This run uses the IHP SG13G2 PDK with a modified .lib file. The gates' delay, capacitance and power values were changed, so the results differ from those of the original IHP SG13G2. The other PDK files (.lef, .gds, wire RC) are unchanged.

## config.mk

```make
export PLATFORM = ihp-sg13g2
export DESIGN_NAME = llc_trace_sequencer
export DESIGN_NICKNAME = d
export VERILOG_FILES = /design/src/rtl/llc_pkg.sv /design/src/rtl/llc_ratio_div.sv /design/src/rtl/llc_trace_sequencer.sv
export SDC_FILE = /design/constraint.sdc
export NUM_CORES = 1
export LEC_CHECK = 0
export BUFFER_PORTS_ARGS = -buffer_cell sg13g2_buf_4
export CAP_MARGIN = 0
export CORE_AREA = 18 18 449 452
export CTS_BUF_LIST = sg13g2_buf_2
export CTS_CLUSTER_SIZE = 8
export DETAILED_ROUTE_END_ITERATION = 8
export DIE_AREA = 0 0 467 470
export LIB_FILES = /design/modified/sg13g2_stdcell_typ_1p20V_25C.lib
export PLACE_DENSITY = 0.6
export SLEW_MARGIN = 20
export SYNTH_ARGS = -nofsm -noshare
export SYNTH_HDL_FRONTEND = slang
export SYNTH_SLANG_ARGS = --single-unit
```

## constraint.sdc

```tcl
create_clock -name clk -period 10.9 [get_ports clk]
set_input_delay 2.18 -clock clk [delete_from_list [all_inputs] [get_ports clk]]
set_output_delay 2.18 -clock clk [all_outputs]
set_load 0.01 [all_outputs]
```

## src/rtl/llc_pkg.sv

```systemverilog
// Shared definitions for the LLC trace sequencer: trace command codes,
// sequencer FSM states and hit-ratio fixed-point scaling.
package llc_pkg;

  localparam int CMDSIZE     = 4;
  localparam int ADDR_BITS   = 32;
  localparam int RATIO_W     = 14;
  localparam int RATIO_SCALE = 10000;

  typedef enum logic [3:0] {
    CMD_RD    = 4'd0,
    CMD_WR    = 4'd1,
    CMD_IRD   = 4'd2,
    CMD_SINV  = 4'd3,
    CMD_SRD   = 4'd4,
    CMD_SWR   = 4'd5,
    CMD_SRWIM = 4'd6,
    CMD_CLR   = 4'd8,
    CMD_PRT   = 4'd9
  } cmd_e;

  typedef enum logic [2:0] {
    ST_IDLE,
    ST_ISSUE,
    ST_DRAIN,
    ST_DIVIDE,
    ST_REPORT
  } state_e;

endpackage

```

## src/rtl/llc_ratio_div.sv

```systemverilog
// Serial restoring unsigned divider: one quotient bit per cycle, fixed NUM_W
// cycle latency from start to done. A zero divisor yields a zero quotient.
module llc_ratio_div #(
  parameter int NUM_W = 46,
  parameter int DEN_W = 33,
  parameter int Q_W   = 14
) (
  input  logic             clk,
  input  logic             rst_n,
  input  logic             start,
  input  logic [NUM_W-1:0] num,
  input  logic [DEN_W-1:0] den,
  output logic             busy,
  output logic             done,
  output logic [Q_W-1:0]   quot
);

  localparam int CNT_BITS = $clog2(NUM_W + 1);

  logic [DEN_W:0]      rem_reg;
  logic [NUM_W-1:0]    quo_reg;
  logic [DEN_W-1:0]    den_reg;
  logic [CNT_BITS-1:0] cnt_reg;
  logic                busy_reg;
  logic                done_reg;
  logic                zero_reg;

  logic [DEN_W:0] rem_shift;
  logic [DEN_W:0] rem_sub;
  logic           rem_ge;

  // The dividend is shifted out of the top of quo_reg while quotient bits fill the bottom.
  assign rem_shift = {rem_reg[DEN_W-1:0], quo_reg[NUM_W-1]};
  assign rem_ge    = rem_shift >= {1'b0, den_reg};
  assign rem_sub   = rem_shift - {1'b0, den_reg};

  always_ff @(posedge clk) begin
    if (!rst_n) begin
      rem_reg  <= '0;
      quo_reg  <= '0;
      den_reg  <= '0;
      cnt_reg  <= '0;
      busy_reg <= 1'b0;
      done_reg <= 1'b0;
      zero_reg <= 1'b0;
    end else if (start) begin
      rem_reg  <= '0;
      quo_reg  <= num;
      den_reg  <= den;
      zero_reg <= (den == '0);
      cnt_reg  <= CNT_BITS'(NUM_W);
      busy_reg <= 1'b1;
      done_reg <= 1'b0;
    end else if (busy_reg) begin
      rem_reg <= rem_ge ? rem_sub : rem_shift;
      quo_reg <= {quo_reg[NUM_W-2:0], rem_ge};
      cnt_reg <= cnt_reg - CNT_BITS'(1);
      if (cnt_reg == CNT_BITS'(1)) begin
        busy_reg <= 1'b0;
        done_reg <= 1'b1;
      end
    end else begin
      done_reg <= 1'b0;
    end
  end

  assign busy = busy_reg;
  assign done = done_reg;
  assign quot = zero_reg ? '0 : quo_reg[Q_W-1:0];

endmodule

```

## src/rtl/llc_trace_sequencer.sv

```systemverilog
// Buffers trace records, dispatches LLC commands to address-interleaved
// channels (one outstanding each) and runs clear/print control commands.
module llc_trace_sequencer
  import llc_pkg::*;
#(
  parameter int CMDSIZE    = llc_pkg::CMDSIZE,
  parameter int ADDR_BITS  = llc_pkg::ADDR_BITS,
  parameter int FIFO_DEPTH = 8,
  parameter int NUM_CH     = 2,
  parameter int CH_SEL_LSB = 6,
  parameter int CNT_W      = 32
) (
  input  logic                        clk,
  input  logic                        rst_n,
  input  logic                        in_valid,
  output logic                        in_ready,
  input  logic [CMDSIZE-1:0]          in_cmd,
  input  logic [ADDR_BITS-1:0]        in_addr,
  input  logic                        mode_silent,
  output logic [NUM_CH-1:0]           llc_valid,
  input  logic [NUM_CH-1:0]           llc_ready,
  output logic [NUM_CH*CMDSIZE-1:0]   llc_cmd,
  output logic [NUM_CH*ADDR_BITS-1:0] llc_addr,
  input  logic [NUM_CH-1:0]           rsp_valid,
  input  logic [NUM_CH-1:0]           rsp_hit,
  output logic                        clear_pulse,
  output logic                        print_pulse,
  output logic [CNT_W-1:0]            reads,
  output logic [CNT_W-1:0]            writes,
  output logic [CNT_W-1:0]            hits,
  output logic [CNT_W-1:0]            misses,
  output logic [RATIO_W-1:0]          hit_ratio
);

  localparam int PTR_W = $clog2(FIFO_DEPTH);
  localparam int CH_W  = (NUM_CH > 1) ? $clog2(NUM_CH) : 1;
  localparam int REC_W = CMDSIZE + ADDR_BITS;
  localparam int NUM_W = CNT_W + RATIO_W;
  localparam int DEN_W = CNT_W + 1;

  // ---------------- input FIFO ----------------
  logic [REC_W-1:0]     fifo_mem [FIFO_DEPTH];
  logic [PTR_W:0]       wr_ptr_reg;
  logic [PTR_W:0]       rd_ptr_reg;
  logic                 full;
  logic                 empty;
  logic                 push;
  logic                 pop;
  logic [CMDSIZE-1:0]   head_cmd;
  logic [ADDR_BITS-1:0] head_addr;

  assign empty    = (wr_ptr_reg == rd_ptr_reg);
  assign full     = (wr_ptr_reg[PTR_W] != rd_ptr_reg[PTR_W]) &&
                    (wr_ptr_reg[PTR_W-1:0] == rd_ptr_reg[PTR_W-1:0]);
  assign in_ready = !full;
  assign push     = in_valid && !full;
  assign {head_cmd, head_addr} = fifo_mem[rd_ptr_reg[PTR_W-1:0]];

  always_ff @(posedge clk) begin
    if (push) begin
      fifo_mem[wr_ptr_reg[PTR_W-1:0]] <= {in_cmd, in_addr};
    end
  end

  always_ff @(posedge clk) begin
    if (!rst_n) begin
      wr_ptr_reg <= '0;
      rd_ptr_reg <= '0;
    end else begin
      if (push) wr_ptr_reg <= wr_ptr_reg + 1'b1;
      if (pop)  rd_ptr_reg <= rd_ptr_reg + 1'b1;
    end
  end

  // ---------------- head decode ----------------
  logic [CH_W-1:0] head_ch;
  logic            is_llc;
  logic            is_ctrl;
  logic            is_counted;
  logic            is_read;
  logic            is_write;

  if (NUM_CH == 1) begin : g_one_ch
    assign head_ch = '0;
  end else begin : g_multi_ch
    assign head_ch = head_addr[CH_SEL_LSB +: CH_W];
  end

  assign is_llc     = head_cmd <= CMDSIZE'(CMD_SRWIM);
  assign is_ctrl    = (head_cmd == CMDSIZE'(CMD_CLR)) || (head_cmd == CMDSIZE'(CMD_PRT));
  assign is_counted = head_cmd <= CMDSIZE'(CMD_IRD);
  assign is_read    = (head_cmd == CMDSIZE'(CMD_RD)) || (head_cmd == CMDSIZE'(CMD_IRD));
  assign is_write   = (head_cmd == CMDSIZE'(CMD_WR));

  // ---------------- FSM ----------------
  state_e              state_reg;
  state_e              state_next;
  logic                issue_valid;
  logic                accept;
  logic                ch_free;
  logic                div_start;
  logic                div_busy;
  logic                div_done;
  logic [RATIO_W-1:0]  div_quot;
  logic [NUM_CH-1:0]   busy_reg;
  logic [NUM_CH-1:0]   counted_reg;

  assign ch_free = !busy_reg[head_ch];
  assign accept  = issue_valid && llc_ready[head_ch];

  always_ff @(posedge clk) begin
    if (!rst_n) begin
      state_reg <= ST_IDLE;
    end else begin
      state_reg <= state_next;
    end
  end

  // The request is offered from IDLE already, giving one-cycle push-to-valid latency.
  always_comb begin
    state_next  = state_reg;
    issue_valid = 1'b0;
    pop         = 1'b0;
    div_start   = 1'b0;
    clear_pulse = 1'b0;
    print_pulse = 1'b0;
    case (state_reg)
      ST_IDLE: begin
        if (!empty) begin
          if (is_llc) begin
            issue_valid = ch_free;
            if (ch_free && llc_ready[head_ch]) begin
              pop = 1'b1;
            end else begin
              state_next = ST_ISSUE;
            end
          end else if (is_ctrl) begin
            state_next = ST_DRAIN;
          end else begin
            pop = 1'b1;
          end
        end
      end
      ST_ISSUE: begin
        issue_valid = ch_free;
        if (ch_free && llc_ready[head_ch]) begin
          pop        = 1'b1;
          state_next = ST_IDLE;
        end
      end
      ST_DRAIN: begin
        if ((busy_reg == '0) && !div_busy) begin
          div_start  = 1'b1;
          state_next = ST_DIVIDE;
        end
      end
      ST_DIVIDE: begin
        if (div_done) state_next = ST_REPORT;
      end
      ST_REPORT: begin
        pop         = 1'b1;
        state_next  = ST_IDLE;
        clear_pulse = (head_cmd == CMDSIZE'(CMD_CLR));
        print_pulse = (head_cmd == CMDSIZE'(CMD_PRT)) && !mode_silent;
      end
      default: state_next = ST_IDLE;
    endcase
  end

  // ---------------- per-channel request/response ----------------
  logic [NUM_CH-1:0] acc_vec;
  logic [NUM_CH-1:0] rsp_live;

  for (genvar gi = 0; gi < NUM_CH; gi++) begin : g_ch
    assign llc_valid[gi] = issue_valid && (head_ch == CH_W'(gi));
    assign llc_cmd[gi*CMDSIZE +: CMDSIZE]      = llc_valid[gi] ? head_cmd : '0;
    assign llc_addr[gi*ADDR_BITS +: ADDR_BITS] = llc_valid[gi] ? head_addr : '0;
    assign acc_vec[gi]  = llc_valid[gi] && llc_ready[gi];
    assign rsp_live[gi] = rsp_valid[gi] && busy_reg[gi] && counted_reg[gi];
  end

  // A new accept dominates a same-cycle response so the new request stays outstanding.
  always_ff @(posedge clk) begin
    if (!rst_n) begin
      busy_reg    <= '0;
      counted_reg <= '0;
    end else begin
      busy_reg    <= acc_vec | (busy_reg & ~rsp_valid);
      counted_reg <= (acc_vec & {NUM_CH{is_counted}}) | (counted_reg & ~acc_vec);
    end
  end

  // ---------------- statistics ----------------
  logic [CNT_W-1:0]   reads_reg;
  logic [CNT_W-1:0]   writes_reg;
  logic [CNT_W-1:0]   hits_reg;
  logic [CNT_W-1:0]   misses_reg;
  logic [RATIO_W-1:0] ratio_reg;
  logic [CNT_W-1:0]   hit_inc;
  logic [CNT_W-1:0]   miss_inc;

  function automatic logic [CNT_W-1:0] sat_add(input logic [CNT_W-1:0] a,
                                               input logic [CNT_W-1:0] b);
    logic [CNT_W:0] s;
    s = {1'b0, a} + {1'b0, b};
    return s[CNT_W] ? '1 : s[CNT_W-1:0];
  endfunction

  always_comb begin
    hit_inc  = '0;
    miss_inc = '0;
    for (int c = 0; c < NUM_CH; c++) begin
      if (rsp_live[c]) begin
        if (rsp_hit[c]) hit_inc  = hit_inc + CNT_W'(1);
        else            miss_inc = miss_inc + CNT_W'(1);
      end
    end
  end

  always_ff @(posedge clk) begin
    if (!rst_n) begin
      reads_reg  <= '0;
      writes_reg <= '0;
      hits_reg   <= '0;
      misses_reg <= '0;
      ratio_reg  <= '0;
    end else if (clear_pulse) begin
      reads_reg  <= '0;
      writes_reg <= '0;
      hits_reg   <= '0;
      misses_reg <= '0;
      ratio_reg  <= '0;
    end else begin
      if (accept && is_read)  reads_reg  <= sat_add(reads_reg, CNT_W'(1));
      if (accept && is_write) writes_reg <= sat_add(writes_reg, CNT_W'(1));
      hits_reg   <= sat_add(hits_reg, hit_inc);
      misses_reg <= sat_add(misses_reg, miss_inc);
      if (div_done) ratio_reg <= div_quot;
    end
  end

  assign reads     = reads_reg;
  assign writes    = writes_reg;
  assign hits      = hits_reg;
  assign misses    = misses_reg;
  assign hit_ratio = ratio_reg;

  llc_ratio_div #(
    .NUM_W (NUM_W),
    .DEN_W (DEN_W),
    .Q_W   (RATIO_W)
  ) u_div (
    .clk   (clk),
    .rst_n (rst_n),
    .start (div_start),
    .num   (NUM_W'(hits_reg) * NUM_W'(RATIO_SCALE)),
    .den   (DEN_W'(hits_reg) + DEN_W'(misses_reg)),
    .busy  (div_busy),
    .done  (div_done),
    .quot  (div_quot)
  );

endmodule
```

## ihp-sg13g2_excerpts/config.mk

```make
# Some lines of ihp-sg13g2/config.mk
# A value set with ?= is a default, which the design's own settings replace.
export DONT_USE_CELLS += \
sg13g2_lgcp_1 \
sg13g2_sighold \
sg13g2_slgcp_1 \
sg13g2_dfrbp_2
export IO_PLACER_V ?= Metal2
export IO_PLACER_H ?= Metal3
export MIN_ROUTING_LAYER    ?= Metal2
export MAX_ROUTING_LAYER    ?= Metal5
```

## ihp-sg13g2_excerpts/tech.lef

```lef
# Some lines of ihp-sg13g2/lef/sg13g2_tech.lef
LAYER Metal1
  TYPE ROUTING ;
  DIRECTION HORIZONTAL ;
  PITCH 0.42 ;
  WIDTH 0.16 ;
END Metal1
LAYER Metal2
  TYPE ROUTING ;
  DIRECTION VERTICAL ;
  PITCH 0.48 ;
  WIDTH 0.20 ;
END Metal2
LAYER Metal3
  TYPE ROUTING ;
  DIRECTION HORIZONTAL ;
  PITCH 0.42 ;
  WIDTH 0.20 ;
END Metal3
LAYER Metal4
  TYPE ROUTING ;
  DIRECTION VERTICAL ;
  PITCH 0.48 ;
  WIDTH 0.20 ;
END Metal4
LAYER Metal5
  TYPE ROUTING ;
  DIRECTION HORIZONTAL ;
  PITCH 0.42 ;
  WIDTH 0.20 ;
END Metal5
# Some lines of ihp-sg13g2/lef/sg13g2_stdcell.lef
SITE CoreSite
  CLASS CORE ;
  SIZE 0.48 BY 3.78 ;
END CoreSite
```

## ihp-sg13g2_excerpts/setRC.tcl

```tcl
# Some lines of ihp-sg13g2/setRC.tcl
# kohm/um and pF/um, for estimates until the routed wires are extracted.
set_layer_rc -layer Metal2 -resistance 2.53519E-03 -capacitance 1.69121E-04
set_layer_rc -layer Metal3 -resistance 1.54329E-03 -capacitance 1.82832E-04
set_layer_rc -layer Metal4 -resistance 6.31424E-04 -capacitance 1.66454E-04
set_layer_rc -layer Metal5 -resistance 6.84051E-04 -capacitance 8.57431E-05
set_wire_rc -signal -resistance 2.07259E-03 -capacitance 1.73072E-04
set_wire_rc -clock -resistance 2.48603E-03 -capacitance 1.44812E-04
```

## ihp-sg13g2_excerpts/modified/cells.lib

```liberty
/* modified .lib: these are not the original PDK's values */
/* An excerpt, not the whole library; the values are the modified ones that the flow read. Cells:
   for some kinds of gate, the type with the most total area after synthesis (run 1). It also covers
   part of the worst setup path after layout (run 1). Delay tables are given for some arcs of that
   path, cut to the rows and columns near its slews and loads. The other tables are samples, cut to
   their first index points. Everything else is left out. */
/* /design/modified/sg13g2_stdcell_typ_1p20V_25C.lib (modified) */
library (sg13g2_stdcell_typ_1p20V_25C) {
  delay_model : table_lookup;
  capacitive_load_unit (1,pf);
  leakage_power_unit : "1pW";
  time_unit : "1ns";
  voltage_unit : "1V";
  nom_voltage : 1.2;
  power_lut_template (POWER_7x7ds1) {
    variable_1 : input_transition_time;
    variable_2 : total_output_net_capacitance;
  }
  lu_table_template (TIMING_DELAY_7x7ds1) {
    variable_1 : input_net_transition;
    variable_2 : total_output_net_capacitance;
  }
  power_lut_template (passive_POWER_7x1ds1) {
    variable_1 : input_transition_time;
  }
  cell (sg13g2_a21oi_1) {
    area : 9.072;
    cell_leakage_power : 164.847;
    pin (Y) {
      direction : "output";
      function : "!((A1*A2)+B1)";
      timing () {
        related_pin : "A1";
        timing_sense : negative_unate;
        timing_type : combinational;
        cell_rise (TIMING_DELAY_7x7ds1) {
          index_1 ("0.0966, 0.174, 0.3294");
          index_2 ("0.001, 0.0234, 0.039");
          values ( \
            "0.120595, 0.350529, 0.500688", \
            "0.143983, 0.39583, 0.5479", \
            "0.17304, 0.475721, 0.637767" \
          );
        }
      }
    }
    pin (A1) {
      direction : "input";
      capacitance : 0.00403865;
      rise_capacitance : 0.00400113;
      fall_capacitance : 0.00407617;
    }
    pin (A2) {
      direction : "input";
      capacitance : 0.00408632;
      rise_capacitance : 0.0041484;
      fall_capacitance : 0.00402423;
    }
    pin (B1) {
      direction : "input";
      capacitance : 0.00385691;
      rise_capacitance : 0.00395139;
      fall_capacitance : 0.00376244;
    }
  }
  cell (sg13g2_and2_1) {
    area : 9.072;
    cell_leakage_power : 105.96;
    pin (X) {
      direction : "output";
      function : "(A*B)";
    }
    pin (A) {
      direction : "input";
      capacitance : 0.00335618;
      rise_capacitance : 0.00335857;
      fall_capacitance : 0.00335378;
    }
    pin (B) {
      direction : "input";
      capacitance : 0.00334768;
      rise_capacitance : 0.00341814;
      fall_capacitance : 0.00327722;
    }
  }
  cell (sg13g2_and3_1) {
    area : 12.7008;
    pin (X) {
      direction : "output";
      function : "(A*B*C)";
      timing () {
        related_pin : "C";
        timing_sense : positive_unate;
        timing_type : combinational;
        cell_rise (TIMING_DELAY_7x7ds1) {
          index_1 ("0.174, 0.3294, 0.6408");
          index_2 ("0.001, 0.0234, 0.039");
          values ( \
            "0.236807, 0.356884, 0.425487", \
            "0.285944, 0.410652, 0.479255", \
            "0.356782, 0.491226, 0.560482" \
          );
        }
      }
    }
    pin (A) {
      direction : "input";
      capacitance : 0.00334715;
      rise_capacitance : 0.00333775;
      fall_capacitance : 0.00335654;
    }
    pin (B) {
      direction : "input";
      capacitance : 0.00331902;
      rise_capacitance : 0.00337462;
      fall_capacitance : 0.00326342;
    }
    pin (C) {
      direction : "input";
      capacitance : 0.00332967;
      rise_capacitance : 0.00340113;
      fall_capacitance : 0.00325822;
    }
  }
  cell (sg13g2_buf_1) {
    area : 7.2576;
    cell_leakage_power : 119.142;
    pin (X) {
      direction : "output";
      function : "A";
      timing () {
        related_pin : "A";
        timing_sense : positive_unate;
        timing_type : combinational;
        cell_fall (TIMING_DELAY_7x7ds1) {
          index_1 ("0.0186, 0.0966, 0.174");
          index_2 ("0.039, 0.0648");
          values ( \
            "0.162762, 0.228192", \
            "0.201877, 0.267358", \
            "0.226315, 0.291971" \
          );
        }
      }
    }
    pin (A) {
      direction : "input";
      capacitance : 0.00287451;
      rise_capacitance : 0.00291177;
      fall_capacitance : 0.00283724;
    }
  }
  cell (sg13g2_dfrbpq_1) {
    area : 48.9888;
    cell_leakage_power : 336.941;
    pin (Q) {
      direction : "output";
      function : "IQ";
      timing () {
        related_pin : "CLK";
        timing_sense : non_unate;
        timing_type : rising_edge;
        cell_rise (TIMING_DELAY_7x7ds1) {
          index_1 ("0.0186, 0.0966");
          index_2 ("0.001, 0.0234, 0.039");
          values ( \
            "0.234468, 0.332334, 0.397308", \
            "0.290824, 0.389553, 0.454701" \
          );
        }
      }
    }
    pin (CLK) {
      direction : "input";
      capacitance : 0.00301895;
      rise_capacitance : 0.00323659;
      fall_capacitance : 0.00276504;
      internal_power () {
        rise_power (passive_POWER_7x1ds1) {
          index_1 ("0.0186, 0.0966");
          values ( \
            "0.0162388, 0.0156709" \
          );
        }
      }
    }
    pin (D) {
      direction : "input";
      capacitance : 0.00154739;
      rise_capacitance : 0.00153639;
      fall_capacitance : 0.00155839;
    }
    pin (RESET_B) {
      direction : "input";
      capacitance : 0.00554446;
      rise_capacitance : 0.00555528;
      fall_capacitance : 0.00553543;
    }
    ff (IQ,IQN) {
      clear : "RESET_B'";
      clocked_on : "CLK";
      next_state : "D";
    }
  }
  cell (sg13g2_inv_1) {
    area : 5.4432;
    cell_leakage_power : 48.5125;
    pin (Y) {
      direction : "output";
      function : "!(A)";
      timing () {
        related_pin : "A";
        timing_sense : negative_unate;
        timing_type : combinational;
        cell_rise (TIMING_DELAY_7x7ds1) {
          index_1 ("0.0186, 0.0966");
          index_2 ("0.001, 0.0234");
          values ( \
            "0.0201534, 0.083199", \
            "0.0390367, 0.124831" \
          );
        }
      }
    }
    pin (A) {
      direction : "input";
      capacitance : 0.00326889;
      rise_capacitance : 0.00332789;
      fall_capacitance : 0.00320991;
    }
  }
  cell (sg13g2_mux2_1) {
    area : 18.144;
    cell_leakage_power : 179.827;
    pin (X) {
      direction : "output";
      function : "(!S*A0)+(S*A1)";
      timing () {
        related_pin : "A0";
        timing_sense : positive_unate;
        timing_type : combinational;
        cell_rise (TIMING_DELAY_7x7ds1) {
          index_1 ("0.0186, 0.0966, 0.174");
          index_2 ("0.001, 0.0234");
          values ( \
            "0.0777625, 0.147273", \
            "0.112718, 0.182556", \
            "0.136505, 0.207222" \
          );
        }
      }
      internal_power () {
        related_pin : "S";
        rise_power (POWER_7x7ds1) {
          index_1 ("0.0186, 0.0966, 0.174");
          index_2 ("0.001, 0.0234, 0.039");
          values ( \
            "0.0176997, 0.0184419, 0.0184955", \
            "0.0175216, 0.0182261, 0.01834", \
            "0.0174607, 0.0180272, 0.0181473" \
          );
        }
      }
    }
    pin (A0) {
      direction : "input";
      capacitance : 0.00386496;
      rise_capacitance : 0.00392398;
      fall_capacitance : 0.00380593;
    }
    pin (A1) {
      direction : "input";
      capacitance : 0.00400961;
      rise_capacitance : 0.00406839;
      fall_capacitance : 0.00395082;
    }
    pin (S) {
      direction : "input";
      capacitance : 0.00701993;
      rise_capacitance : 0.00708426;
      fall_capacitance : 0.0069556;
    }
  }
  cell (sg13g2_nand2_1) {
    area : 7.2576;
    cell_leakage_power : 56.0595;
    pin (Y) {
      direction : "output";
      function : "!(A*B)";
      timing () {
        related_pin : "B";
        timing_sense : negative_unate;
        timing_type : combinational;
        cell_fall (TIMING_DELAY_7x7ds1) {
          index_1 ("0.0966, 0.174, 0.3294");
          index_2 ("0.001, 0.0234");
          values ( \
            "0.0901385, 0.249241", \
            "0.111697, 0.296502", \
            "0.139423, 0.373855" \
          );
        }
      }
    }
    pin (A) {
      direction : "input";
      capacitance : 0.00395372;
      rise_capacitance : 0.00401087;
      fall_capacitance : 0.00389658;
    }
    pin (B) {
      direction : "input";
      capacitance : 0.00408002;
      rise_capacitance : 0.00424156;
      fall_capacitance : 0.00391847;
    }
  }
  cell (sg13g2_nand2b_1) {
    area : 9.072;
    pin (Y) {
      direction : "output";
      function : "!(!A_N*B)";
      timing () {
        related_pin : "B";
        timing_sense : negative_unate;
        timing_type : combinational;
        cell_fall (TIMING_DELAY_7x7ds1) {
          index_1 ("0.0966, 0.174, 0.3294");
          index_2 ("0.0648, 0.108, 0.18");
          values ( \
            "0.511701, 0.779012, 1.22444", \
            "0.565435, 0.833232, 1.27865", \
            "0.666327, 0.940173, 1.38654" \
          );
        }
      }
    }
    pin (A_N) {
      direction : "input";
      capacitance : 0.00307179;
      rise_capacitance : 0.00311278;
      fall_capacitance : 0.0030308;
    }
    pin (B) {
      direction : "input";
      capacitance : 0.00414476;
      rise_capacitance : 0.00430688;
      fall_capacitance : 0.00398264;
    }
  }
  cell (sg13g2_nor2_1) {
    area : 7.2576;
    cell_leakage_power : 55.5587;
    pin (Y) {
      direction : "output";
      function : "!(A+B)";
    }
    pin (A) {
      direction : "input";
      capacitance : 0.00434817;
      rise_capacitance : 0.00430742;
      fall_capacitance : 0.00438893;
    }
    pin (B) {
      direction : "input";
      capacitance : 0.00417426;
      rise_capacitance : 0.00427966;
      fall_capacitance : 0.00406884;
    }
  }
  cell (sg13g2_nor2b_1) {
    area : 9.072;
    pin (Y) {
      direction : "output";
      function : "!(A+!B_N)";
      timing () {
        related_pin : "B_N";
        timing_sense : positive_unate;
        timing_type : combinational;
        cell_rise (TIMING_DELAY_7x7ds1) {
          index_1 ("0.6408, 1.263, 2.5074");
          index_2 ("0.001, 0.0234, 0.039");
          values ( \
            "0.369404, 0.620362, 0.786642", \
            "0.476621, 0.738921, 0.904987", \
            "0.615107, 0.904193, 1.0711" \
          );
        }
      }
    }
    pin (A) {
      direction : "input";
      capacitance : 0.00418058;
      rise_capacitance : 0.00428625;
      fall_capacitance : 0.0040749;
    }
    pin (B_N) {
      direction : "input";
      capacitance : 0.00324028;
      rise_capacitance : 0.00328347;
      fall_capacitance : 0.00319711;
    }
  }
  cell (sg13g2_o21ai_1) {
    area : 9.072;
    cell_leakage_power : 163.366;
    pin (Y) {
      direction : "output";
      function : "!((A1+A2)*B1)";
      timing () {
        related_pin : "A2";
        timing_sense : negative_unate;
        timing_type : combinational;
        cell_rise (TIMING_DELAY_7x7ds1) {
          index_1 ("0.3294, 0.6408");
          index_2 ("0.039, 0.0648");
          values ( \
            "0.531272, 0.736456", \
            "0.673059, 0.897698" \
          );
        }
      }
    }
    pin (A1) {
      direction : "input";
      capacitance : 0.00370871;
      rise_capacitance : 0.0038106;
      fall_capacitance : 0.00360681;
    }
    pin (A2) {
      direction : "input";
      capacitance : 0.00367466;
      rise_capacitance : 0.00388029;
      fall_capacitance : 0.00346903;
    }
    pin (B1) {
      direction : "input";
      capacitance : 0.00353059;
      rise_capacitance : 0.00362958;
      fall_capacitance : 0.0034316;
    }
  }
  cell (sg13g2_or2_1) {
    area : 9.072;
    cell_leakage_power : 120.64;
    pin (X) {
      direction : "output";
      function : "(A+B)";
      timing () {
        related_pin : "A";
        timing_sense : positive_unate;
        timing_type : combinational;
        cell_rise (TIMING_DELAY_7x7ds1) {
          index_1 ("0.0186, 0.0966, 0.174");
          index_2 ("0.001, 0.0234, 0.039");
          values ( \
            "0.0896231, 0.194522, 0.263581", \
            "0.148713, 0.254445, 0.323587", \
            "0.18682, 0.293934, 0.363011" \
          );
        }
      }
    }
    pin (A) {
      direction : "input";
      capacitance : 0.00259219;
      rise_capacitance : 0.00258227;
      fall_capacitance : 0.0026021;
    }
    pin (B) {
      direction : "input";
      capacitance : 0.00241198;
      rise_capacitance : 0.00246641;
      fall_capacitance : 0.00235753;
    }
  }
  cell (sg13g2_tiehi) {
    area : 7.2576;
    cell_leakage_power : 47.6142;
    pin (L_HI) {
      direction : "output";
      function : "1";
    }
  }
  cell (sg13g2_xnor2_1) {
    area : 14.5152;
    cell_leakage_power : 142.18;
    pin (Y) {
      direction : "output";
      function : "!(A^B)";
      timing () {
        related_pin : "A";
        timing_sense : non_unate;
        timing_type : combinational;
        cell_rise (TIMING_DELAY_7x7ds1) {
          index_1 ("0.0186, 0.0966, 0.174");
          index_2 ("0.001, 0.0234");
          values ( \
            "0.0761545, 0.260981", \
            "0.114713, 0.306016", \
            "0.138666, 0.344914" \
          );
        }
      }
      internal_power () {
        related_pin : "B";
        rise_power (POWER_7x7ds1) {
          index_1 ("0.0186, 0.0966");
          index_2 ("0.001, 0.0234");
          values ( \
            "0.0160684, 0.0160016", \
            "0.0153873, 0.0157057" \
          );
        }
      }
    }
    pin (A) {
      direction : "input";
      capacitance : 0.00584666;
      rise_capacitance : 0.00588118;
      fall_capacitance : 0.00581214;
    }
    pin (B) {
      direction : "input";
      capacitance : 0.00529184;
      rise_capacitance : 0.00531399;
      fall_capacitance : 0.00526969;
    }
  }
}
```

The following results are with the modified .lib, not the original.
After elaboration in Yosys (flattened, before gate mapping)

Memories as Yosys holds them, arrays and structs flattened. A register that Yosys moved wholly into a read port is not among the register bits.
Index checks and enable logic that the tools add are counted.

$add $sub $neg: 11
$mul: 1
Order comparisons: 4
Equal/unequal tests: 18
Mux-type cells: 53
Bitwise logic cells: 10
Reductions and logical operators: 31

Operator list:

| operator                                            | count |
|---|---|
| two-way mux 32 bit                                  | 10 |
| adder 32 x 32 -> 33 bit                             | 3 |
| two-way mux 46 bit                                  | 2 |
| adder 32 x 1 -> 33 bit, second input constant       | 2 |
| adder 32 x 1 -> 32 bit, second input constant       | 2 |
| multiplier 32 x 10 -> 42 bit, second input constant | 1 |
| greater-or-equal comparator 34 x 33 -> 1 bit        | 1 |
| logical NOT 33 bit                                  | 1 |
| two-way mux 33 bit                                  | 1 |
| subtractor 33 bit                                   | 1 |
| two-way mux 3 bit                                   | 9 |
| two-way mux 1 bit                                   | 23 |
| logical AND 1 bit                                   | 16 |
| two-way mux 14 bit                                  | 1 |
| two-way mux 6 bit                                   | 2 |
| case mux 3 bit (4 select lines)                     | 1 |
| adder 4 x 1 -> 4 bit, second input constant         | 2 |
| == test 4 bit, second input constant                | 2 |
| two-way mux 4 bit                                   | 2 |
| AND 2 bit                                           | 3 |
| == test 3 x 2 -> 1 bit, second input constant       | 2 |
| == test 6 x 1 -> 1 bit, second input constant       | 1 |
| inequality test 2 bit, second input constant        | 3 |
| inequality test 3 bit, second input constant        | 2 |
| other kinds (26)                                    | 35 |

Register bits: 278
Memory bits (writable): 288
Input bits: 46
Output and inout bits: 219
Word-level logic and storage cells: 148
Memories kept: 1

Memories:

| memory   | words | bits a word | rd ports | clocked after memory_dff | write ports | line                      | RTL |
|---|---|---|---|---|---|---|---|
| fifo_mem | 8     | 36          | 1        | 1                        | 1           | llc_trace_sequencer.sv:42 | `logic [REC_W-1:0] fifo_mem [FIFO_DEPTH];` |

Depth between registers and ports, before layout

Gate-level depths: netlist (run 1).

Depth after elaboration: 11
Depth in mapped cells: 23
Gate-level depth less buffers: 16

Modules after synthesis

A second synthesis (run 1) with hierarchy kept.

Cell total of the unflattened synthesis: 4363
Area, all modules: 70563.2 um^2

By module, submodules not included:

| module              | times used | cells each | area each (um^2) | seq. area each (um^2) |
|---|---|---|---|---|
| llc_trace_sequencer | 1          | 3378       | 56195.0          | 21947.0 |
| llc_ratio_div       | 1          | 985        | 14368.2          | 5927.6 |

Least setup slack after synthesis (run 1)

OpenSTA, ideal clock, no wires.

Path type: input port to flip-flop
Start point: input port rsp_valid[0]
End point: register misses_reg[22], in the netlist misses[22]
Setup time: 0.213 ns
Arrival: 6.245 ns
Required time: 10.687 ns
Setup slack: 4.442 ns
Stages on the path: 20
Buffers on the path: 5
Cells stage by stage: nand3_1 nor2_1 a21o_1 o21ai_1 nor2b_2 buf_4 and4_2 and4_1 buf_2 nand4_1 nor3_2 and4_1 and3_1 buf_2 nand3_1 nor2_2 nand3_1 buf_4 buf_4 a21oi_1

Word-level cells in the longest chain between the ends: 8

RTL lines:

| what                             | line                       | RTL |
|---|---|---|
| start, declared                  | llc_trace_sequencer.sv:24  | `input logic [NUM_CH-1:0] rsp_valid,` |
| logical AND 1 bit * (2 in a row) | llc_trace_sequencer.sv:179 | `assign rsp_live[gi] = rsp_valid[gi] && busy_reg[gi] && counted_reg[gi];` |
| two-way mux 1 bit *              | llc_trace_sequencer.sv:213 | `if (rsp_live[c]) begin` |
| adder 32 x 1 -> 32 bit           | llc_trace_sequencer.sv:215 | `else miss_inc = miss_inc + CNT_W'(1);` |
| two-way mux 32 bit               | llc_trace_sequencer.sv:214 | `if (rsp_hit[c]) hit_inc = hit_inc + CNT_W'(1);` |
| two-way mux 32 bit *             | llc_trace_sequencer.sv:213 |  |
| adder 32 x 32 -> 33 bit *        | llc_trace_sequencer.sv:205 | `s = {1'b0, a} + {1'b0, b};` |
| two-way mux 32 bit *             | llc_trace_sequencer.sv:206 | `return s[CNT_W] ? '1 : s[CNT_W-1:0];` |
| end signal, assigned             | llc_trace_sequencer.sv:237 | `misses_reg <= sat_add(misses_reg, miss_inc);` |
| end, declared                    | llc_trace_sequencer.sv:197 | `logic [CNT_W-1:0] misses_reg;` |

Mark *: on every way between the ends. The rest lies on a longest branch, timed or not.
A chain may end at the register's enable or synchronous reset.

Final worst setup path (run 1)

Start point: input port rsp_hit[1]
End point: register hits_reg[5], in the netlist hits[5]

Word-level cells in the longest chain between the ends: 4

RTL lines:

| what                    | line                       | RTL |
|---|---|---|
| start, declared         | llc_trace_sequencer.sv:25  | `input logic [NUM_CH-1:0] rsp_hit,` |
| two-way mux 32 bit      | llc_trace_sequencer.sv:214 |  |
| two-way mux 32 bit      | llc_trace_sequencer.sv:213 |  |
| adder 32 x 32 -> 33 bit | llc_trace_sequencer.sv:205 |  |
| two-way mux 32 bit      | llc_trace_sequencer.sv:206 |  |
| end signal, assigned    | llc_trace_sequencer.sv:236 | `hits_reg <= sat_add(hits_reg, hit_inc);` |
| end, declared           | llc_trace_sequencer.sv:196 | `logic [CNT_W-1:0] hits_reg;` |

No other way between the ends.

Use of the excerpt's cells after synthesis (run 1)

Instances and area:

| cell type        | count | area of all instances (um^2) |
|---|---|---|
| dfrbpq_1         | 569   | 27874.6 |
| mux2_1           | 348   | 6314.1 |
| xnor2_1          | 269   | 3904.6 |
| a21oi_1          | 384   | 3483.6 |
| nand2_1          | 341   | 2474.8 |
| buf_1            | 321   | 2329.7 |
| o21ai_1          | 232   | 2104.7 |
| nor2_1           | 283   | 2053.9 |
| and2_1           | 145   | 1315.4 |
| nor2b_1          | 127   | 1152.1 |
| nand2b_1         | 105   | 952.6 |
| inv_1            | 97    | 528.0 |
| or2_1            | 35    | 317.5 |
| and3_1           | 24    | 304.8 |
| tiehi            | 1     | 7.3 |
| other types (28) | 1053  | 15067.9 |
| total            | 4334  | 70185.8 |

Cell delays on the worst setup path of the routed design (run 1)

With extracted wires. A load is pins plus wire; the timer also models wire resistance, so a delay can differ from the table's value at that load.

Path type: input port to flip-flop
Input arrival: 2.1800 ns

Arc by arc:

| cell type | arc      | edge in and out | input wire delay (ns) | slew at the input (ns) | fanout | load capacitance (pF) | arc delay (ns) | arrival at the output (ns) |
|---|---|---|---|---|---|---|---|---|
| buf_4     | A -> X   | rise -> rise    | 0.0004                | 0.0009                 | 2      | 0.0193                | 0.0868         | 2.2673 |
| nand4_1   | D -> Y   | rise -> fall    | 0.0004                | 0.0396                 | 3      | 0.0225                | 0.3951         | 2.6628 |
| o21ai_1   | A2 -> Y  | fall -> rise    | 0.0005                | 0.4296                 | 5      | 0.0626                | 0.7674         | 3.4307 |
| nand3_1   | C -> Y   | rise -> fall    | 0.0060                | 0.7512                 | 4      | 0.0380                | 0.7537         | 4.1904 |
| nor2_1    | B -> Y   | fall -> rise    | 0.0014                | 0.5999                 | 2      | 0.0189                | 0.5876         | 4.7794 |
| and3_1    | C -> X   | rise -> rise    | 0.0005                | 0.5257                 | 2      | 0.0191                | 0.4363         | 5.2161 |
| nand2_1   | B -> Y   | rise -> fall    | 0.0004                | 0.1559                 | 2      | 0.0147                | 0.2162         | 5.4327 |
| nor2_2    | B -> Y   | fall -> rise    | 0.0001                | 0.1998                 | 4      | 0.0214                | 0.2953         | 5.7281 |
| nand3_1   | C -> Y   | rise -> fall    | 0.0002                | 0.2519                 | 5      | 0.0406                | 0.5726         | 6.3009 |
| nor4_2    | D -> Y   | fall -> rise    | 0.0012                | 0.5400                 | 5      | 0.0352                | 0.7896         | 7.0917 |
| nor2b_1   | B_N -> Y | rise -> rise    | 0.0011                | 0.7528                 | 3      | 0.0145                | 0.5408         | 7.6336 |
| nand2b_1  | B -> Y   | rise -> fall    | 0.0001                | 0.2842                 | 8      | 0.0760                | 0.7043         | 8.3380 |
| buf_4     | A -> X   | fall -> fall    | 0.0051                | 0.6737                 | 7      | 0.0479                | 0.2848         | 8.6279 |
| buf_1     | A -> X   | fall -> fall    | 0.0020                | 0.0815                 | 8      | 0.0500                | 0.2212         | 8.8511 |
| a21oi_1   | A1 -> Y  | fall -> rise    | 0.0014                | 0.1818                 | 1      | 0.0033                | 0.1714         | 9.0240 |

Arrival: 9.0240 ns
Required time: 11.5850 ns
Setup slack: 2.5611 ns

The following results are with the modified .lib, not the original.
==> results of run 1 <==
## stage by stage
| step | power [mW] | worst slack (ns) | util, % | area [µm²] | std cells |
|---|---|---|---|---|---|
| floorplan | 6.64 | 4.44 | - | 74300 | 4902 |
| global placement | 7.12 | 1.60 | 40.9 | 75900 | 5017 |
| detailed placement | 7.14 | 1.55 | 40.9 | 75900 | 5017 |
| CTS | 8.24 | 2.60 | 42.0 | 77900 | 5253 |
| global route | 8.50 | 1.97 | 42.0 | 77900 | 5253 |
| finish | 8.21 | 2.56 | 42.0 | 77900 | 5253 |
## final cells by class
class	count	area (µm²)	area share, %
Clock buffer	177	1610	2.06
Clock inverter	59	350	0.450
Inverter	102	572	0.734
Multi-Input combinational cell	3185	37100	47.7
Sequential cell	569	27900	35.8
Tie cell	570	4140	5.31
Timing Repair Buffer	591	6210	7.97
## power groups by stage
stage	combinational [mW]	clock [mW]	sequential (mW)
6_report	2.18	1.17	4.86
5_1_grt	2.35	1.28	4.87
4_1_cts	2.20	1.18	4.86
3_5_place_dp	2.19	0	4.95
3_3_place_gp	2.17	0	4.94
2_1_floorplan	1.77	0	4.87
## synthesized netlist by cell type, types with 3 or more instances
library cell and instances:
a21o_1 73, a21oi_1 384, a21oi_2 22, a221oi_1 56, a22oi_1 113, and2_1 145
and3_1 24, and4_1 31, buf_1 321, buf_16 5, buf_2 76, buf_4 45
buf_8 29, dfrbpq_1 569, inv_1 97, inv_2 3, mux2_1 348, mux4_1 72
nand2_1 341, nand2_2 6, nand2b_1 105, nand3_1 117, nand3b_1 14, nand4_1 51
nor2_1 283, nor2_2 11, nor2b_1 127, nor2b_2 3, nor3_1 81, nor3_2 8
nor4_1 31, nor4_2 18, o21ai_1 232, or2_1 35, or3_1 9, or4_1 8
xnor2_1 269, xor2_1 165
## critical path: cells and delay by family
family	cells	cell delay, ns
AOI/OAI and AO/OA	2	0.94
buffers and inverters	3	0.59
and+or+nand+nor	10	5.30
## worst min path at each step
stage	slack, ns	to
after floorplan	0.41	u_div.rem_reg[18]
after detailed placement	0.43	u_div.rem_reg[18]
after CTS	0.46	fifo_mem[0][12]
final	0.45	fifo_mem[0][12]
after global routing	0.47	fifo_mem[6][34]
after global placement	0.43	u_div.rem_reg[18]
## metal layers
layer / global-route usage [%] / vias up / part of all wire [%]
Metal3: 15.0 / 455 / 46
Metal2: 20.4 / 14300 / 52
Metal1: - / 16600 / -
Metal5: 0 / - / 0.044
Metal4: 0.0488 / 6 / 1.9
## logic make-up after synthesis
logic type	count (synthesis)	share of synthesized area, %
muxes	420	12.9
other	2	0.0207
buffers and inverters	578	7.34
DFF	569	39.7
xor gates and xnor gates	434	8.98
AOI/OAI and AO/OA	880	12.6
and+or+nand+nor	1451	18.4
==> metrics.md, run 1 <==
| Metric | Value |
|---|---|
| Outcome | finished with violations |
| Failing checks | fanout limit |
| Metal4 routed WL | between 2000 and 3000 µm |
| CP Data Required Time | around 12 ns |
| Vias in the first global route | 32300 |
| Final setup violation count | 0 |
| Crit Path Max Fanout | 8 |
| Ports | 265 |
| Critical path's largest stage delay | 0.79 ns |
| Fill count | 11500 |
| Post-layout net count | 5238 |
| Clk root buf | buf_2 |
| Max cap viols | 0 |
| CP Capture Type | flop |
| Arr. time, crit path | 9.02 ns |
| Worst setup path category | input pin to flop |
| Hold Crit Start | fifo_mem[0][12] |
| Syn avg cell area | 16.2 µm² |
| CTS H-tree lvls | 5 |
| Die Ht | 470 µm |
| Max-fanout violation count | 1 |
| RSZ-0062 raised after global routing | no |
| Starting Density | 37.8% |
| DR vias | 31300 |
| Die ar. | 219000 µm² |
| CP max-delay cell | nor4_2 |
| Fin crit share | about three quarters |
| Row Count | 114 |
| DR iter-0 viols | between 1500 and 2000 |
| Hold Path Class | flop to flop |
| Kind of start point of the critical path | input pin |
| Total CTS buffers | roughly 170 |
| Critical path, cell by cell | buf_4, nand4_1, o21ai_1, nand3_1, nor2_1, and3_1, nand2_1, nor2_2, nand3_1, nor4_2, nor2b_1, nand2b_1, buf_4, buf_1, a21oi_1 |
| WHS Path Cells | 1 |
| Worst slew pin tran | 1.20 ns |
| R2R cell count | 14 |
| Reg2reg setup slack | 3.49 ns |
| Top cell type by total area after synthesis | dfrbpq_1 |
| R2r startpoint | busy_reg[1] |
| First-pass GRT wire length | 230000 µm |
| CTS max path bufs | 4 |
| Post-DP HPWL | 118000 µm |
| GRT Total Usage | 8.78% |
| YS warnings | 1 |
| CTS tree | built |
| Largest net degree at the start of global routing | 17 |
| Routed Metal3 length | 70400 µm |
| Max reg flops | approximately 290 |
| Slew headroom | 52.1% |
| Yosys cell types | between 40 and 50 |
| CP Launch Point | rsp_hit[1] |
| Hold Buf Count CTS | 0 |
| Dominant cells by area after synthesis | dfrbpq_1 40%, mux2_1 9.0%, xnor2_1 5.6%, a21oi_1 5.0%, mux4_1 3.9% |
| Post-route antenna net violation count | 0 |
| Slew Viols, Final | 0 |
| Clock-pin slew on the worst setup and hold paths | 0.08 ns |
| TAP cells | 0 |
| Routed Metal2 length | around 78000 µm |
| Core Box Area | 186000 µm² |
| Max VDD drop | 4.89 mV |
| Net Sw Power | 1.63 mW |
| Worst skew pair latency | approximately 0.91 ns |
| Most frequent cells in the layout | 569 x dfrbpq_1, 569 x tiehi, 384 x a21oi_1 |
| Share of cells above drive strength 1 | 10.1% |
| PwrDens | 105 nW/µm² |
| Initial antenna violation count | 1 |
| I/O Buffers | 263 |
| Sequential power share | 59.2% |
| Cell-internal power | approximately 6.6 mW |
| Sw Share | 19.8% |
| Post-Syn Area | about 70000 µm² |
| Pleak | 5800 nW |
| Comb pwr share | 26.6% |
| Post-Synthesis Cells | 4334 |
| Die Wd | 467 µm |
| Avg WL per Cell | 28.8 µm |
| Gpl congestion | 0.514 |
| Critical Path Sink | hits[5] |
| Synthesized flop and latch total | approximately 570 |
| Fmax | 120 MHz |
| Final min period | 8.34 ns |
| Post-DR vias/cell | roughly 6.0 |
| Area grow syn2layout | 11.0% |
| Clock Skew | between 0.06 and 0.07 ns |
| Clock share of power | between 10% and 20% |
| Top cell type's share of synthesized area | 39.7% |
| Setup TNS | 0 ns |
| Fin Hold WS | 0.454 ns |
| R2R Path End | hits[5] |
| DR pass1 iterations | 5 |
| Detailed Route WL | 152000 µm |
| Synth Flop Type | dfrbpq_1 |
| TritonCTS Sinks | 569 |
| DRC viols | 0 |
| Fin. Hold Viols | 0 |
| Antenna diodes | 0 |
| GRT overflow | 0 |
| Post_cts resized | 0 |
| Setup Fix Bufs, Post-CTS | 0 |
| Post-synthesis sequential area ratio | between 30 and 40% |
Power figures use the tool's default switching activity.
==> run 2: changes to the inputs <==
--- a/config.mk
+++ b/config.mk
@@ -5,13 +5,14 @@
 export SDC_FILE = /design/constraint.sdc
 export NUM_CORES = 1
 export LEC_CHECK = 0
+export ABC_AREA = 1
 export BUFFER_PORTS_ARGS = -buffer_cell sg13g2_buf_4
 export CAP_MARGIN = 0
-export CORE_AREA = 18 18 449 452
+export CORE_AREA = 18 18 436 439
 export CTS_BUF_LIST = sg13g2_buf_2
 export CTS_CLUSTER_SIZE = 8
 export DETAILED_ROUTE_END_ITERATION = 8
-export DIE_AREA = 0 0 467 470
+export DIE_AREA = 0 0 454 457
 export LIB_FILES = /design/modified/sg13g2_stdcell_typ_1p20V_25C.lib
 export PLACE_DENSITY = 0.6
 export SLEW_MARGIN = 20
==> constraint.sdc (replaced) <==
create_clock -name clk -period 8.14 [get_ports clk]
set_input_delay 1.628 -clock clk [delete_from_list [all_inputs] [get_ports clk]]
set_output_delay 1.628 -clock clk [all_outputs]
set_load 0.01 [all_outputs]
The following results are with the modified .lib, not the original.
==> metrics.md, run 2 <==
| Metric | Value |
|---|---|
| Yosys cell types | 35 |
| Hold Path Class | flop to flop |
| Outcome | finished with violations |
| CTS H-tree lvls | 5 |
| Final min period | 7.67 ns |
| Top cell type by total area after synthesis | dfrbpq_1 |
| Hold Buf Count CTS | 0 |
| Total CTS buffers | about 180 |
| Post-synthesis sequential area ratio | between 40% and 50% |
| PwrDens | 138 nW/µm² |
| GRT overflow | 0 |
| Crit Path Max Fanout | 7 |
| Post-route antenna net violation count | 0 |
| DR pass1 iterations | 5 |
| Commonest cells in the netlist | 1134 x nand2_1, 952 x o21ai_1, 841 x inv_1, 569 x dfrbpq_1, 271 x xnor2_1 |
| Avg WL per Cell | 23.9 µm |
| Vias in the first global route | 33300 |
| Commonest non-fill, non-tap cell in the layout | nand2_1 |
| Core Box Area | 175000 µm² |
| Worst setup path category | input pin to flop |
| YS warnings | 1 |
| CP Data Required Time | 8.83 ns |
| Post-DP HPWL | 119000 µm |
| Max cap viols | 0 |
| Placed Cells | 5957 |
| Row Count | 111 |
| DR iter-0 viols | 1672 |
| Arr. time, crit path | between 8 and 9 ns |
| Non-Filler Instances | 6202 |
| Dominant cells by area after synthesis | dfrbpq_1 42%, o21ai_1 13%, nand2_1 13%, inv_1 7.0%, xnor2_1 6.0% |
| Post-Synthesis Cells | 5086 |
| Buf+Inv Stages, Crit Path | 9 |
| Clock Skew | 0.0557 ns |
| Fmax | 130 MHz |
| Gpl congestion | 0.518 |
| Top cell type's share of synthesized area | 42.3% |
| Post-DR vias/cell | roughly 5.3 |
| Synthesized flop and latch total | about 570 |
| Cell mode on critical path | nand3_1 |
| Slew headroom | between 60% and 70% |
| DRC viols | 0 |
| Setup TNS | 0 ns |
| Clk root buf | buf_2 |
| First-pass GRT wire length | 225000 µm |
| CTS max path bufs | 4 |
| Final setup violation count | 0 |
| Slew Viols, Final | 0 |
| Die Ht | 457 µm |
| Detailed Route WL | 148000 µm |
| DR vias | 33200 |
| Area grow syn2layout | 15.4% |
| Die ar. | 207000 µm² |
| Failing checks | fanout limit |
| Kind of start point of the critical path | input pin |
| Share of cells above drive strength 1 | 7.63% |
| Max VDD drop | 8.27 mV |
| CP max-delay cell | nand3_1 |
| CP Capture Type | flop |
| Critical path's largest stage delay | about 0.32 ns |
| I/O Buffers | 263 |
| Fin. Hold Viols | 0 |
| Largest net degree at the start of global routing | 17 |
| Fin crit share | 94.2% |
| Most frequent cells in the layout | 1134 x nand2_1, 952 x o21ai_1, 890 x inv_1 |
| Initial antenna violation count | 1 |
| GRT Total Usage | 9.07% |
| Worst slew pin tran | 0.827 ns |
| Ports | 265 |
| Max-fanout violation count | 1 |
| Count leader, synth | nand2_1 |
| Synth Flop Type | dfrbpq_1 |
| Syn avg cell area | 12.9 µm² |
| Worst skew pair latency | 0.89 ns |
| Pleak | 5310 nW |
| Antenna diodes | 0 |
| Delay-heaviest family, CP | simple AND/OR/NAND/NOR gates |
| Post-Syn Area | 65800 µm² |
| Max reg flops | ~290 |
| CTS tree | built |
| TAP cells | 0 |
| Post-layout net count | 6189 |
| Die Wd | 454 µm |
| Clock-pin slew on the worst setup and hold paths | around 0.080 ns |
| TritonCTS Sinks | roughly 570 |
| Starting Density | a little under two fifths |
run 2: changes by cell type after synthesis, sizes merged, moves of 78 or more:
cell	before	now
buf	476	278
inv	102	846
a22oi	113	16
nand3	117	198
a21oi	406	111
nand2	347	1137
nor2b	130	32
and2	145	19
mux2	348	34
o21ai	232	952
nand2b	106	184
nor2	294	164
run 2: power breakdown:
group,internal (mW),switching (mW),total [mW]
clock network,0.744,0.800,1.55
logic,1.24,1.51,2.75
registers,6.06,0.125,6.18
run 2: worst register-to-register path, delay by kind of cell (launching register included):
family,cells,stage delay (ns)
flip-flops,1,0.32
AND/OR/NAND/NOR,16,4.43
buffers and inverters,9,1.62
AO/OA/AOI/OAI,4,0.77
run 2: what timing repair did:
item,in CTS,in global routing
hold endpoints to repair,0,0
setup endpoints to repair,0,65
setup buffers,0,9
gates resized for setup,0,4
run 2: final timing paths:
path | start | end | slack (ns) | cells after the start
setup / recovery | rsp_valid[0] | misses[20] | 0.47 | 34
hold / removal | fifo_mem[7][19] | fifo_mem[7][19] | 0.44 | 2
setup reg to reg | flop | writes[18] | 0.82 | 29
hold reg to reg | fifo_mem[7][19] | fifo_mem[7][19] | 0.44 | 2
run 2: kinds of logic after synthesis:
kind of cell              synth area share (%)
and+or+nand+nor                           22.1
other                                   0.0220
DFF                                       42.3
xor gates and xnor gates                  8.40
muxes                                    0.937
AOI/OAI and AO/OA                         16.0
buffers and inverters                     10.3
run 2: layout make-up:
class / count / area, µm²
clock buffer: 177 / 1610
timing repair buffer: 590 / 6200
inverter: 846 / 4620
sequential: 569 / 27900
multi-input combinational: 3391 / 31200
fill: 11300 / 99200
clock inverter: 59 / 339
tie: 570 / 4140
run 2: per-layer routing:
metal   track usage (%)  up-vias  routed length, µm
Metal1                -    17900                  -
Metal2             21.3    14700              76100
Metal3             15.5      549              67900
Metal4           0.0321        2               4110
Metal5           0.0146        -                 65
run 2: stage by stage:
step / hold slack [ns] / setup WS [ns] / power [mW] / utilization (%) / area (µm²)
final: 0.444 / 0.472 / 10.5 / 43.4 / 76000
after floorplan: 0.397 / 0.530 / 8.28 / - / 70000
after CTS: 0.446 / 0.282 / 10.5 / 43.3 / 75900
after global routing: 0.475 / -0.00393 / 10.9 / 43.4 / 76000
after global placement: 0.414 / -0.426 / 9.03 / 42.2 / 73900
after detailed placement: 0.416 / -0.647 / 9.05 / 42.2 / 73900
==> run 3: changes to the inputs <==
--- a/config.mk
+++ b/config.mk
@@ -14,7 +14,8 @@
 export DETAILED_ROUTE_END_ITERATION = 8
 export DIE_AREA = 0 0 454 457
 export LIB_FILES = /design/modified/sg13g2_stdcell_typ_1p20V_25C.lib
-export PLACE_DENSITY = 0.6
+export PLACE_DENSITY = 0.53
+export SKIP_LAST_GASP = 1
 export SLEW_MARGIN = 20
 export SYNTH_ARGS = -nofsm -noshare
 export SYNTH_HDL_FRONTEND = slang
The following results are with the modified .lib, not the original.
==> metrics.md, run 3 (same netlist as run 2, synthesis figures left out) <==
| Metric | Value |
|---|---|
| Outcome | finished with violations |
| Failing checks | fanout limit |
| CP max-delay cell | nand3_1 |
| Post-layout net count | 6174 |
| CP Capture Type | flop |
| TAP cells | 0 |
| Commonest non-fill, non-tap cell in the layout | nand2_1 |
| Share of cells above drive strength 1 | 7.61% |
| Arr. time, crit path | 8.26 ns |
| Critical path's largest stage delay | about 0.32 ns |
| TritonCTS Sinks | 569 |
| CP Launch Point | rsp_valid[0] |
| I/O Buffers | about 260 |
| Die Ht | 457 µm |
| Clock Skew | 0.0893 ns |
| Worst skew pair latency | about 0.93 ns |
| Crit Path Max Fanout | 8 |
| Hold Buf Count CTS | 0 |
| Row Count | 111 |
| First-pass GRT wire length | 222000 µm |
| CTS max path bufs | 4 |
| DR vias | 32600 |
| Most frequent cells in the layout | 1134 x nand2_1, 952 x o21ai_1, 887 x inv_1 |
| Dpl ws | -0.447 ns |
| Setup ws final | between 0.5 and 0.6 ns |
| Core Util, Final | between 40% and 50% |
| CTS H-tree lvls | 5 |
| Fin crit share | between 90% and 100% |
| CP Data Required Time | 8.82 ns |
| Post-DR vias/cell | 5.27 |
| Die ar. | 207000 µm² |
| Max-fanout violation count | 1 |
| Kind of start point of the critical path | input pin |
| Post-DP HPWL | 117000 µm |
| R2r startpoint | busy_reg[1] |
| Setup TNS | 0 ns |
| Final setup violation count | 0 |
| Max cap viols | 0 |
| Ports | ~270 |
| GRT overflow | 0 |
| Area occupied by registers | 27900 µm² |
| Antenna diodes | 0 |
| DR pass1 iterations | 5 |
| PwrDens | between 100 and 150 nW/µm² |
| Worst slew pin tran | 1.19 ns |
| CTS tree | built |
| Post-route antenna net violation count | 0 |
| Core Box Area | ~180000 µm² |
| Fill count | 11300 |
| Worst setup path category | input pin to flop |
| Critical Path Sink | misses[9] |
| Pleak | about 5300 nW |
| Clock-pin slew on the worst setup and hold paths | 0.07 ns |
| DRC viols | 0 |
| Initial antenna violation count | 1 |
| Largest net degree at the start of global routing | 17 |
| Max VDD drop | 4.78 mV |
| Area of the multi-input gates | slightly above 30000 µm² |
| Clk root buf | buf_2 |
| RSZ-0062 raised after global routing | no |
| Final min period | 7.58 ns |
| Gpl congestion | about 0.52 |
| Vias in the first global route | 33300 |
| Detailed Route WL | 146000 µm |
| Hold Path Class | flop to flop |
| R2R Path End | misses[9] |
| Reg2reg setup slack | 0.83 ns |
| Avg WL per Cell | around 24 µm |
| Area grow syn2layout | 15.2% |
| Slew Viols, Final | 0 |
| Fin. Hold Viols | 0 |
| DR iter-0 viols | 1224 |
| Max reg flops | 288 |
| Fmax | 132 MHz |
| Die Wd | 454 µm |
| Slew headroom | 52.6% |
| Total CTS buffers | 175 |
| GRT Total Usage | 8.97% |
| Cell mode on critical path | nand3_1 |
| R2R cell count | 32 |
| Starting Density | between 30% and 40% |
[run 3: layer usage]
layer,wire [µm],global-route usage [%],part of all wire [%],vias up
Metal5,75,0,0.051,-
Metal2,72200,19.8,49,14400
Metal3,71500,16.3,49,329
Metal1,-,-,-,17900
Metal4,2240,0.0482,1.5,6
[run 3: power by group]
group	switching [mW]	internal (mW)
Clock	0.805	0.745
Sequential	0.131	6.06
Combinational	1.45	1.23
[run 3: through the flow]
step / power, mW / hold slack [ns] / instances / cell area (µm²)
detailed placement: 9.00 / 0.422 / 5946 / 73900
global route: 10.9 / 0.469 / 6186 / 75900
CTS: 10.5 / 0.449 / 6181 / 75800
floorplan: 8.28 / 0.397 / 5654 / 70000
finish: 10.4 / 0.446 / 6186 / 75900
global placement: 9.00 / 0.414 / 5946 / 73900
[run 3: worst min path at each step]
stage	start	endpoint	slack, ns	cells after the start
3_5_place_dp	fifo_mem[7][4]	fifo_mem[7][4]	0.42	2
4_1_cts	fifo_mem[7][4]	fifo_mem[7][4]	0.45	2
2_1_floorplan	fifo_mem[7][0]	fifo_mem[7][0]	0.40	2
5_1_grt	fifo_mem[7][9]	fifo_mem[7][9]	0.47	2
3_3_place_gp	fifo_mem[7][16]	fifo_mem[7][16]	0.41	2
6_report	fifo_mem[7][34]	fifo_mem[7][34]	0.45	2
[run 3: final cells by class]
cell class              count  area share, %
inverters                 846           6.09
clock buffers             177           2.12
clock inverters            58          0.450
tie cells                 570           5.45
flip-flops and latches    569           36.7
repair buffers            575           8.03
multi-input cells        3391           41.1
[run 3: worst max-delay path, delay by kind of cell]
family / cells / cell delay, ns
compound gates: 2 / 0.22
xor+xnor: 1 / 0.22
buf+inv: 9 / 0.98
simple gates: 22 / 5.26
[run 3: what timing repair did]
item	CTS	global route
setup endpoints to repair	0	52
setup buffers	0	5
gates resized for setup	0	2
